## src/rtl/tdm_demux_if.sv

```systemverilog
// Sample-stream and frame-output bundle for tdm_demux.
interface tdm_demux_if #(
  parameter int CHANNELS = 4,
  parameter int WIDTH    = 8
);
  localparam int SW = (CHANNELS > 2) ? $clog2(CHANNELS) : 1;

  logic [WIDTH-1:0]          din;
  logic                      din_valid;
  logic                      sync;
  logic [CHANNELS*WIDTH-1:0] dout;
  logic                      dout_valid;
  logic [SW-1:0]             slot;
  logic                      locked;
  logic                      err;

  modport master (
    output din, din_valid, sync,
    input  dout, dout_valid, slot, locked, err
  );

  modport slave (
    input  din, din_valid, sync,
    output dout, dout_valid, slot, locked, err
  );
endinterface

```

## src/rtl/tdm_demux.sv

```systemverilog
// Frame-interleaved sample demultiplexer: sync-aligned slot steering into a
// shadow frame, published as a whole frame with a one-cycle strobe.
module tdm_demux_lane #(
  parameter int WIDTH = 8
) (
  input  logic             clk,
  input  logic             rst_n,
  input  logic             we,
  input  logic [WIDTH-1:0] d,
  output logic [WIDTH-1:0] q
);
  always_ff @(posedge clk) begin
    if (!rst_n)  q <= '0;
    else if (we) q <= d;
  end
endmodule

module tdm_demux #(
  parameter int CHANNELS = 4,
  parameter int WIDTH    = 8
) (
  input  logic        clk,
  input  logic        rst_n,
  tdm_demux_if.slave  bus
);
  localparam int SW = (CHANNELS > 2) ? $clog2(CHANNELS) : 1;
  localparam logic [SW-1:0] LAST = SW'(CHANNELS - 1);

  typedef enum logic {IDLE, RUN} state_t;
  state_t state;

  // The last channel never lands in shadow; it goes straight to dout.
  logic [CHANNELS-2:0][WIDTH-1:0] shadow;
  logic [CHANNELS-2:0]            wr_en;

  for (genvar k = 0; k < CHANNELS - 1; k++) begin : g_we
    if (k == 0) begin : g_first
      assign wr_en[k] = bus.din_valid && bus.sync;
    end else begin : g_rest
      assign wr_en[k] = bus.din_valid && !bus.sync && (state == RUN) &&
                        (bus.slot == SW'(k));
    end
  end

  tdm_demux_lane #(.WIDTH(WIDTH)) u_lane [CHANNELS-2:0] (
    .clk   (clk),
    .rst_n (rst_n),
    .we    (wr_en),
    .d     (bus.din),
    .q     (shadow)
  );

  always_ff @(posedge clk) begin
    if (!rst_n) begin
      state          <= IDLE;
      bus.dout       <= '0;
      bus.dout_valid <= 1'b0;
      bus.slot       <= '0;
      bus.locked     <= 1'b0;
      bus.err        <= 1'b0;
    end else begin
      bus.dout_valid <= 1'b0;
      bus.err        <= 1'b0;
      if (bus.din_valid) begin
        case (state)
          IDLE: begin
            if (bus.sync) begin
              state      <= RUN;
              bus.locked <= 1'b1;
              bus.slot   <= SW'(1);
            end
          end
          RUN: begin
            if (bus.sync) begin
              // Early sync drops the partial frame and restarts at slot 0.
              bus.err  <= (bus.slot != '0);
              bus.slot <= SW'(1);
            end else if (bus.slot == '0) begin
              bus.err    <= 1'b1;
              bus.locked <= 1'b0;
              state      <= IDLE;
            end else if (bus.slot == LAST) begin
              bus.dout       <= {bus.din, shadow};
              bus.dout_valid <= 1'b1;
              bus.slot       <= '0;
            end else begin
              bus.slot <= bus.slot + SW'(1);
            end
          end
          default: state <= IDLE;
        endcase
      end
    end
  end
endmodule

```

## src/flat_wrapper.sv

```systemverilog
// flat-port wrapper written by rule: the top's interface ports become plain ports
module tdm_demux_flat 
#(
  parameter int CHANNELS = 4,
  parameter int WIDTH    = 8
)
  (clk, rst_n, bus_din, bus_din_valid, bus_sync, bus_dout, bus_dout_valid, bus_slot, bus_locked, bus_err);
  tdm_demux_if #(.CHANNELS(CHANNELS), .WIDTH(WIDTH)) bus_i ();
  input  logic clk;
  input  logic rst_n;
  input wire logic [$bits(bus_i.din)-1:0] bus_din;
  input wire logic [$bits(bus_i.din_valid)-1:0] bus_din_valid;
  input wire logic [$bits(bus_i.sync)-1:0] bus_sync;
  output wire logic [$bits(bus_i.dout)-1:0] bus_dout;
  output wire logic [$bits(bus_i.dout_valid)-1:0] bus_dout_valid;
  output wire logic [$bits(bus_i.slot)-1:0] bus_slot;
  output wire logic [$bits(bus_i.locked)-1:0] bus_locked;
  output wire logic [$bits(bus_i.err)-1:0] bus_err;
  assign bus_i.din = bus_din;
  assign bus_i.din_valid = bus_din_valid;
  assign bus_i.sync = bus_sync;
  assign bus_dout = bus_i.dout;
  assign bus_dout_valid = bus_i.dout_valid;
  assign bus_slot = bus_i.slot;
  assign bus_locked = bus_i.locked;
  assign bus_err = bus_i.err;
  tdm_demux #(.CHANNELS(CHANNELS), .WIDTH(WIDTH)) u_core (.clk(clk), .rst_n(rst_n), .bus(bus_i));
endmodule
```

## config.mk

```make
export PLATFORM = asap7
export DESIGN_NAME = tdm_demux_flat
export DESIGN_NICKNAME = d
export VERILOG_FILES = /design/src/rtl/tdm_demux_if.sv /design/src/rtl/tdm_demux.sv /design/src/flat_wrapper.sv
export SDC_FILE = /design/constraint.sdc
export NUM_CORES = 1
export LEC_CHECK = 0
export BUFFER_PORTS_ARGS = -buffer_cell BUFx4_ASAP7_75t_R
export CORE_UTILIZATION = 25
export CORNER = TC
export CTS_BUF_LIST = BUFx16f_ASAP7_75t_R
export CTS_CLUSTER_SIZE = 16
export DETAILED_ROUTE_END_ITERATION = 12
export PLACE_DENSITY = 0.49
export SYNTH_ARGS = -nofsm -noshare
export SYNTH_HDL_FRONTEND = slang
export SYNTH_HIERARCHICAL = 1
export SYNTH_MINIMUM_KEEP_SIZE = 0
export SYNTH_SLANG_ARGS = --single-unit
```

## constraint.sdc

```tcl
# times in ps, capacitances in fF
create_clock -name clk -period 280 [get_ports clk]
set_input_delay 42 -clock clk [delete_from_list [all_inputs] [get_ports clk]]
set_output_delay 42 -clock clk [all_outputs]
set_load 2 [all_outputs]
```

==> results.sh, run 1 <==
export IMPL_gp_congestion=0.523
export IMPL_fillers=738
export IMPL_finalHoldViolCount=0
export IMPL_synth_cell_type_count=23
export IMPL_drt_iter0_drc=97
export IMPL_maxSlewViolCount=0
export IMPL_crit_path_max_fanout=16
export IMPL_setup_tns_ps=0
export IMPL_cp_cell_sequence="INVx1 -> AND4x1 -> BUFx3 -> AND2x2 -> OA21x2"
export IMPL_yosysWarnings=36
export IMPL_multi_input_area_um2=16.9
export IMPL_synthCells=311
export IMPL_diodes=0
export IMPL_nNetsFinal=364
export IMPL_cp_num_buf_inv=2
export IMPL_cts_buffer_depth=2
export IMPL_cp_end_kind="flip-flop"
export IMPL_place_hpwl_um=558
export IMPL_peakVddDrop_v=0.00326
export IMPL_crit_arrival_ps=268
export IMPL_design_area_um2=49.2
export IMPL_grt_start_max_net_pins=54
export IMPL_antenna_left=0
export IMPL_register_area_um2=18.1
export IMPL_cp_top_family="flip-flops"
export IMPL_p_per_area_nw_per_um2=13100
export IMPL_area_growth_syn_to_layout_pct=22.3
export IMPL_setup_violations=0
export IMPL_drive_gt1_share_pct=45.5
export IMPL_numClockSinks=62
export IMPL_cts_root_buf="BUFx16f"
export IMPL_route_detailed_drc=0
export IMPL_cap_violations=0
export IMPL_relSlewSlack_pct=67.1
export IMPL_max_freq_ghz=4.24
export IMPL_via_per_inst=6.16
export IMPL_postCtsHoldBufs=0
export IMPL_hp_class="input pin to flip-flop"
export IMPL_critPathKind="flip-flop to flip-flop"
export IMPL_finalCriticalPeriod_ps=236
export IMPL_finClkSkew_ps=3.35
export IMPL_post_route_period_util_pct=84.3
export IMPL_worstMarginPinSlew_ps=105
export IMPL_finalWirelength_um=842
export IMPL_ctsResizeCount=0
export IMPL_initial_core_util_pct=25.6
export IMPL_rows=46
export IMPL_rsz0062_at_grt="no"
export IMPL_required_ps=312
export IMPL_die_x_um=14.7
export IMPL_dieArea_um2=216
export IMPL_grt_pass1_wl_um=1320
export IMPL_crit_slowest_cell="DFFHQNx1"
export IMPL_cts_htree_levels=3
export IMPL_p_leak_nw=52.5
export IMPL_grt_ovfl_total=0
export IMPL_syn_avg_cell_area_um2=0.129
export IMPL_grt_pass1_vias=2496
export IMPL_rrSetupSlack_ps=44
export IMPL_clock_latency_ps=46
export IMPL_max_stage_delay_ps=74
export IMPL_ys_ff_latch=62
export IMPL_firstDrtPassIters=2
export IMPL_status="finished clean"
export IMPL_die_h_um=14.7
export IMPL_layout_common_cells="INVx1 (62), DFFHQNx1 (62), BUFx4 (48), OA211x2 (33), OR5x1 (32)"
export IMPL_cts_tree="built"
export IMPL_numPortBuffers=48
export IMPL_seq_area_frac_synth_pct=44.9
export IMPL_cts_buffers=9
export IMPL_cts_setup_buffers=0
export IMPL_core_um2=157
export IMPL_route_vias_total=2746
export IMPL_dpl_cell_area_um2=46.1
export IMPL_ios=49
export IMPL_grt_total_usage_pct=5.01
export IMPL_syn_num_nets=323
export IMPL_syn_cell_area_um2=40.2
export IMPL_start_kind="flip-flop"
export IMPL_path_clk_slew_ps=10
export IMPL_wire_per_inst_um=1.89
==> cell type report <==
class,count,area share (%)
flip-flops and latches,62,36.8
multi-input cells,160,34.4
inverters,64,5.81
clock buffers,9,5.87
repair buffers,55,11.2
well taps,92,5.46
clock inverters,4,0.474
==> cells by family (layout without fill, tap and decap cells) <==
group / count (synthesis) / in the layout / share of synthesized area [%]
XOR/XNOR: 1 / 1 / 0.399
AO/OA/AOI/OAI: 64 / 64 / 17.4
AND/OR/NAND/NOR: 95 / 95 / 24.3
flip-flops: 62 / 62 / 44.9
buffers and inverters: 89 / 132 / 13.0
==> routing by layer <==
layer,wire length (um),vias to the layer above,GRT usage [%]
M7,0,-,0
M6,0,0,0
M5,32,0,1.82
M4,56,33,2.35
M3,368,123,8.65
M2,383,1459,11.8
M1,-,1131,-
==> cell usage after synthesis, drive strengths merged <==
library cell	number	area [um2]
INV	64	2.86
DFFHQN	62	18.1
OA211	33	3.85
OR5	32	3.73
AND2	28	2.80
NOR2	27	2.36
OA21	27	2.76
BUF	25	2.36
AND4	4	0.423
AO21	3	0.262
AND3	1	0.0875
AO22	1	0.131
NAND2	1	0.0875
OR2	1	0.175
OR4	1	0.102
XNOR2	1	0.160
==> where the power goes <==
part           internal [mW]  switching, mW  leakage, nW
sequential             0.270        0.00284         13.6
clock                  0.223          0.116         4.81
combinational         0.0128         0.0186         34.1
total                  0.505          0.137         52.5
==> flip-flops by register name, indices dropped and copies added, names as in the netlist <==
register	count
u_core/bus.dout	32
u_core/state	1
u_core/bus.dout_valid	1
u_core/bus.slot	2
u_core/u_lane/q	24
u_core/bus.locked	1
u_core/bus.err	1
==> metrics by stage <==
step	worst slack, ps	total power, mW	hold WS [ps]	instances	util, %
2_1_floorplan	26.4	0.300	45.1	311	-
3_3_place_gp	46.7	0.309	72.2	433	29.3
3_5_place_dp	44.8	0.310	72.2	433	29.3
4_1_cts	46.0	0.648	29.0	446	31.3
5_1_grt	39.5	0.658	29.9	446	31.3
6_report	44.0	0.643	31.8	446	31.3
==> final timing paths <==
check	to	start	cells after the start
worst min-delay path	u_core/bus.err	bus_din_valid	2
worst min register to register	u_core/u_lane[2]/q[2]	u_core/u_lane[2]/q[2]	2
worst max register to register	u_core/u_lane[2]/q[3]	u_core/state	5
worst max-delay path	u_core/u_lane[2]/q[3]	u_core/state	5
Note: power is estimated with default switching activity, not from simulation.
==> run 2, diff against run 1 <==
PLACE_DENSITY = 0.5   (was 0.49)
clock period = 216 ps   (was 280 ps; I/O delays follow)
==> run 2 against run 1 <==
Net effect:
- combinational power rose by 46%
- clock power rose by 42%
- core utilization rose by 1.2 points
- first-iteration DRC count fell by 22%
- critical path depth did not move
- sequential share of layout area fell by 1.3 points
- cell area rose by 3.8%
- largest cell class unchanged
- highest routed layer unchanged
==> results.sh, run 2 (synthesis gave the netlist of run 1 again) <==
export IMPL_finClkSkew_ps=3.79
export IMPL_top_layer_used="M5"
export IMPL_top_register="u_core/bus.dout"
export IMPL_r2r_end="u_core/u_lane[2]/q[7]"
export IMPL_initial_core_util_pct=25.6
export IMPL_hp_class="input pin to flip-flop"
export IMPL_postCtsHoldBufs=0
export IMPL_setup_tns_ps=0
export IMPL_die_x_um=14.7
export IMPL_cap_violations=0
export IMPL_hold_path_endpoint="u_core/bus.err"
export IMPL_register_area_um2=18.1
export IMPL_max_freq_ghz=4.63
export IMPL_gp_congestion=0.527
export IMPL_firstDrtPassIters=4
export IMPL_crit_path_max_fanout=16
export IMPL_mostFrequentLayoutCell="INVx1"
export IMPL_reg2reg_from="u_core/bus.slot[1]"
export IMPL_start_kind="flip-flop"
export IMPL_via_per_inst=6.02
export IMPL_setup_violations=0
export IMPL_cts_buffers=9
export IMPL_route_vias_total=2767
export IMPL_grt_pass1_vias=2563
export IMPL_status="finished clean"
export IMPL_cp_end_kind="flip-flop"
export IMPL_rsz0062_at_grt="yes"
export IMPL_finalWirelength_um=848
export IMPL_largest_reg_flops=32
export IMPL_fin_ws_ps=0.241
export IMPL_cts_root_buf="BUFx16f"
export IMPL_required_ps=248
export IMPL_layout_common_cells="INVx1 (62), DFFHQNx1 (61), BUFx4 (47), OA211x2 (33), OR5x1 (32)"
export IMPL_dpl_worst_slack_ps=-2.67
export IMPL_wire_per_inst_um=1.84
export IMPL_area_growth_syn_to_layout_pct=26.9
export IMPL_grt_total_usage_pct=4.96
export IMPL_grt_ovfl_total=0
export IMPL_numPortBuffers=48
export IMPL_min_from="bus_din_valid"
export IMPL_finalCriticalPeriod_ps=216
export IMPL_hold_path_depth=2
export IMPL_route_detailed_drc=0
export IMPL_critPathKind="flip-flop to flip-flop"
export IMPL_grt_start_max_net_pins=34
export IMPL_rows=46
export IMPL_drive_gt1_share_pct=48.6
export IMPL_numClockSinks=62
export IMPL_crit_arrival_ps=248
export IMPL_place_hpwl_um=589
export IMPL_rrSetupSlack_ps=0.2
export IMPL_grt_pass1_wl_um=1340
export IMPL_diodes=0
export IMPL_cts_tree="built"
export IMPL_path_clk_slew_ps=10
export IMPL_multi_input_area_um2=17.0
export IMPL_finalHoldViolCount=0
export IMPL_reg_largest_list="u_core/bus.dout: 32 flops, u_core/u_lane/q: 24 flops, u_core/bus.slot: 2 flops"
export IMPL_peakVddDrop_v=0.00506
export IMPL_relSlewSlack_pct=72.2
export IMPL_core_um2=157
export IMPL_dieArea_um2=216
export IMPL_antenna_left=0
export IMPL_wl_m4_um=54
export IMPL_cts_buffer_depth=2
export IMPL_die_h_um=14.7
export IMPL_p_per_area_nw_per_um2=17300
export IMPL_clock_latency_ps=47
export IMPL_p_leak_nw=56.0
export IMPL_nNetsFinal=375
export IMPL_worstMarginPinSlew_ps=89.1
export IMPL_maxSlewViolCount=0
export IMPL_drt_iter0_drc=76
export IMPL_post_route_period_util_pct=99.9
export IMPL_fillers=727
export IMPL_wirelength_m2_um=387
export IMPL_wl_m3_um=378
export IMPL_cts_htree_levels=3
export IMPL_reg2reg_depth=5
export IMPL_ios=49
## run 2: cell count changes in the layout (fill, tap and decap cells not counted)
cell / previous run / this run
BUFx6f: 0 / 5
BUFx3: 7 / 11
BUFx4f: 0 / 3
AND4x1: 3 / 1
AND4x2: 1 / 3
INVx2: 4 / 6
BUFx16f: 9 / 10
BUFx4: 48 / 47
DFFHQNx1: 62 / 61
DFFHQNx2: 0 / 1
NOR2x1: 27 / 26
NOR2x2: 0 / 1
## run 2: power breakdown
part           internal (mW)  switching [mW]
logic                 0.0205          0.0256
registers              0.349         0.00298
clock network          0.323           0.160
total                  0.692           0.188
## run 2: how the worst max path moves through the flow
stage	start	to	slack, ps	cells after the start
finish	u_core/bus.slot[1]	u_core/u_lane[2]/q[7]	0.2	5
global route	u_core/bus.slot[1]	u_core/u_lane[2]/q[7]	-1	5
CTS	u_core/bus.slot[1]	bus_slot[1]	2	3
detailed placement	u_core/bus.slot[1]	u_core/bus.err	-3	4
global placement	u_core/bus.slot[1]	u_core/bus.err	-0.6	4
floorplan	u_core/bus.slot[1]	u_core/u_lane[2]/q[6]	-14	7
## run 2: final cells by class
class | count | area share (%)
Timing Repair Buffer | 66 | 13.4
Clock inverter | 6 | 0.657
Tap cell | 92 | 5.26
Sequential cell | 62 | 35.4
Multi-Input combinational cell | 160 | 33.3
Inverter | 64 | 5.63
Clock buffer | 10 | 6.28
## run 2: layer usage
metal  track usage, %  vias up
M7                  0        -
M6                  0        0
M5               1.78        0
M4               2.14       33
M3               8.55      110
M2               11.9     1468
M1                  -     1156
## run 2: worst max-delay path: stages (launching register included)
cell and delay [ps]:
DFFHQNx2 76, NOR2x2 16, AND4x2 36, BUFx6f 26, AND2x2 23, OA21x2 21
## run 2: metrics by stage
step / instances / util [%] / total power, mW / hold slack [ps] / cell area, um2
final: 460 / 32.5 / 0.881 / 19.9 / 51.0
after global routing: 460 / 32.5 / 0.900 / 19.7 / 51.0
after CTS: 458 / 32.3 / 0.886 / 18.0 / 50.7
after detailed placement: 442 / 30.1 / 0.405 / 68.2 / 47.2
after global placement: 442 / 30.1 / 0.405 / 68.0 / 47.2
after floorplan: 311 / - / 0.390 / 35.5 / 40.6
## run 2: repair_timing
item / 4_1_cts / 5_1_grt
pin swaps: 0 / 2
gates resized for setup: 1 / 6
endpoints found under the hold margin: 0 / 0
gates cloned: 0 / 0
setup endpoints to repair: 2 / 21
setup buffers: 0 / 2
==> run 3, diff against run 2 <==
CORE_UTILIZATION = 35   (was 25)
PLACE_DENSITY = 0.62   (was 0.5)
==> run 3 against run 2 <==
Net effect:
- wire length decreased by 9.8%
- flip-flop and latch count unchanged
- die area decreased by 25%
- total power decreased by 3.7%
- clock skew decreased by 0.65 ps
- clock power decreased by 6.4%
- non-clock buffer count unchanged
- setup slack about the same
- register-to-register slack about the same
- sequential share of layout area increased by 0.37 points
- sequential power about the same
- maximum frequency about the same
- largest power group unchanged
==> results.sh, run 3 (synthesis gave the netlist of run 1 again) <==
export IMPL_drt_iter0_drc=40
export IMPL_wire_per_inst_um=1.72
export IMPL_die_h_um=12.7
export IMPL_wl_m4_um=76
export IMPL_finalHoldViolCount=0
export IMPL_die_x_um=12.7
export IMPL_cts_buffer_depth=2
export IMPL_finalCriticalPeriod_ps=216
export IMPL_critPathKind="flip-flop to flip-flop"
export IMPL_maxSlewViolCount=0
export IMPL_area_growth_syn_to_layout_pct=25.5
export IMPL_numClockSinks=62
export IMPL_min_from="bus_din_valid"
export IMPL_rsz0062_at_grt="yes"
export IMPL_nNetsFinal=375
export IMPL_dieArea_um2=162
export IMPL_drive_gt1_share_pct=48.2
export IMPL_grt_pass1_vias=2601
export IMPL_max_freq_ghz=4.63
export IMPL_final_util_pct=44.8
export IMPL_firstDrtPassIters=4
export IMPL_status="finished clean"
export IMPL_route_detailed_drc=0
export IMPL_core_um2=113
export IMPL_cap_violations=0
export IMPL_wl_m3_um=345
export IMPL_antenna_left=0
export IMPL_cts_htree_levels=3
export IMPL_post_route_period_util_pct=99.9
export IMPL_place_hpwl_um=539
export IMPL_required_ps=248
export IMPL_route_vias_total=2795
export IMPL_hold_path_depth=2
export IMPL_ios=49
export IMPL_diodes=0
export IMPL_m4_usage_pct=2.32
export IMPL_stdcell_count=445
export IMPL_crit_arrival_ps=248
export IMPL_worstMarginPinSlew_ps=90.1
export IMPL_initial_core_util_pct=35.7
export IMPL_grt_total_usage_pct=5.86
export IMPL_numPortBuffers=48
export IMPL_finalWirelength_um=765
export IMPL_reg2reg_depth=6
export IMPL_top_register="u_core/bus.dout"
export IMPL_clock_latency_ps=46
export IMPL_rows=39
export IMPL_reg_largest_list="u_core/bus.dout: 32 flops, u_core/u_lane/q: 24 flops, u_core/bus.slot: 2 flops"
export IMPL_postCtsHoldBufs=0
export IMPL_cts_buffers=9
export IMPL_cts_tree="built"
export IMPL_hp_class="input pin to flip-flop"
export IMPL_cp_end_kind="flip-flop"
export IMPL_grt_busiest_layer="M2"
export IMPL_grt_pass1_wl_um=1240
export IMPL_p_per_area_nw_per_um2=16800
export IMPL_layout_common_cells="INVx1 (62), DFFHQNx1 (62), BUFx4 (47), OA211x2 (33), OR5x1 (32)"
export IMPL_relSlewSlack_pct=71.8
export IMPL_p_leak_nw=56.1
export IMPL_peakVddDrop_v=0.00709
export IMPL_crit_path_max_fanout=6
export IMPL_wirelength_m2_um=316
export IMPL_via_per_inst=6.28
export IMPL_grt_start_max_net_pins=42
export IMPL_grt_ovfl_total=0
export IMPL_rrSetupSlack_ps=0.2
export IMPL_gp_congestion=0.503
export IMPL_dp_cells=429
export IMPL_grtUsagem3_pct=10.6
export IMPL_cts_root_buf="BUFx16f"
export IMPL_largest_reg_flops=32
export IMPL_fillers=550
export IMPL_reg2reg_from="u_core/bus.slot[1]"
export IMPL_setup_violations=0
export IMPL_finClkSkew_ps=3.13
export IMPL_r2r_end="u_core/u_lane[2]/q[0]"
export IMPL_hold_path_endpoint="u_core/bus.err"
export IMPL_holdWs_ps=20.0
export IMPL_path_clk_slew_ps=10
export IMPL_start_kind="flip-flop"
export IMPL_grt_use_m2_pct=14.1
-- run 3: cell count changes in the layout (fill, tap and decap cells not counted), sizes merged --
cell | before | now
BUF | 76 | 75
-- run 3: critical path, stage by stage (launching register included) --
cell	delay [ps]
DFFHQNx1	55
BUFx3	28
NOR2x2	11
AND4x2	38
BUFx3	27
AND2x2	21
OA21x2	20
-- run 3: worst max path at each step --
stage / startpoint / cells after the start / end / slack [ps]
2_1_floorplan: u_core/bus.slot[1] / 7 / u_core/u_lane[2]/q[6] / -14
5_1_grt: u_core/bus.slot[1] / 6 / u_core/u_lane[2]/q[7] / -4
3_5_place_dp: u_core/bus.slot[1] / 5 / u_core/bus.dout[5] / -2
6_report: u_core/bus.slot[1] / 6 / u_core/u_lane[2]/q[0] / 0.2
4_1_cts: u_core/bus.slot[1] / 6 / u_core/u_lane[2]/q[0] / 1
3_3_place_gp: u_core/bus.slot[1] / 5 / u_core/bus.dout[7] / -0.7
-- run 3: where the power goes --
group / leakage, nW / switching (mW) / total [mW] / internal (mW)
Sequential: 13.6 / 0.00294 / 0.352 / 0.349
Combinational: 37.5 / 0.0250 / 0.0450 / 0.0200
Clock: 4.96 / 0.159 / 0.451 / 0.293
-- run 3: repair_timing --
| action | 4_1_cts | 5_1_grt |
|---|---|---|
| setup endpoints to repair | 2 | 22 |
| gates cloned | 0 | 0 |
| setup buffers | 1 | 0 |
| pin swaps | 0 | 1 |
| resized for setup | 0 | 2 |
-- run 3: final cells by class --
class	instances	area [um2]	area share, %
clock inverters	6	0.379	0.751
multi-input cells	160	17.0	33.7
flip-flops and latches	62	18.1	35.8
repair buffers	66	6.98	13.8
clock buffers	9	2.89	5.72
well taps	78	2.27	4.51
inverters	64	2.86	5.66
-- run 3: per-layer routing --
metal / vias up / part of all wire (%)
M1: 1155 / -
M2: 1431 / 41
M3: 173 / 45
M4: 36 / 9.9
M5: 0 / 3.4
M6: 0 / 0
M7: - / 0
-- run 3: through the flow --
step	cell area, um2	setup TNS [ps]	power (mW)	worst slack (ps)
6_report	50.5	0	0.849	0.208
5_1_grt	50.5	-19.2	0.863	-4.20
4_1_cts	50.4	0	0.851	1.05
3_5_place_dp	47.1	-21.3	0.405	-1.97
3_3_place_gp	47.1	-4.82	0.405	-0.706
2_1_floorplan	40.6	-45.8	0.390	-14.3
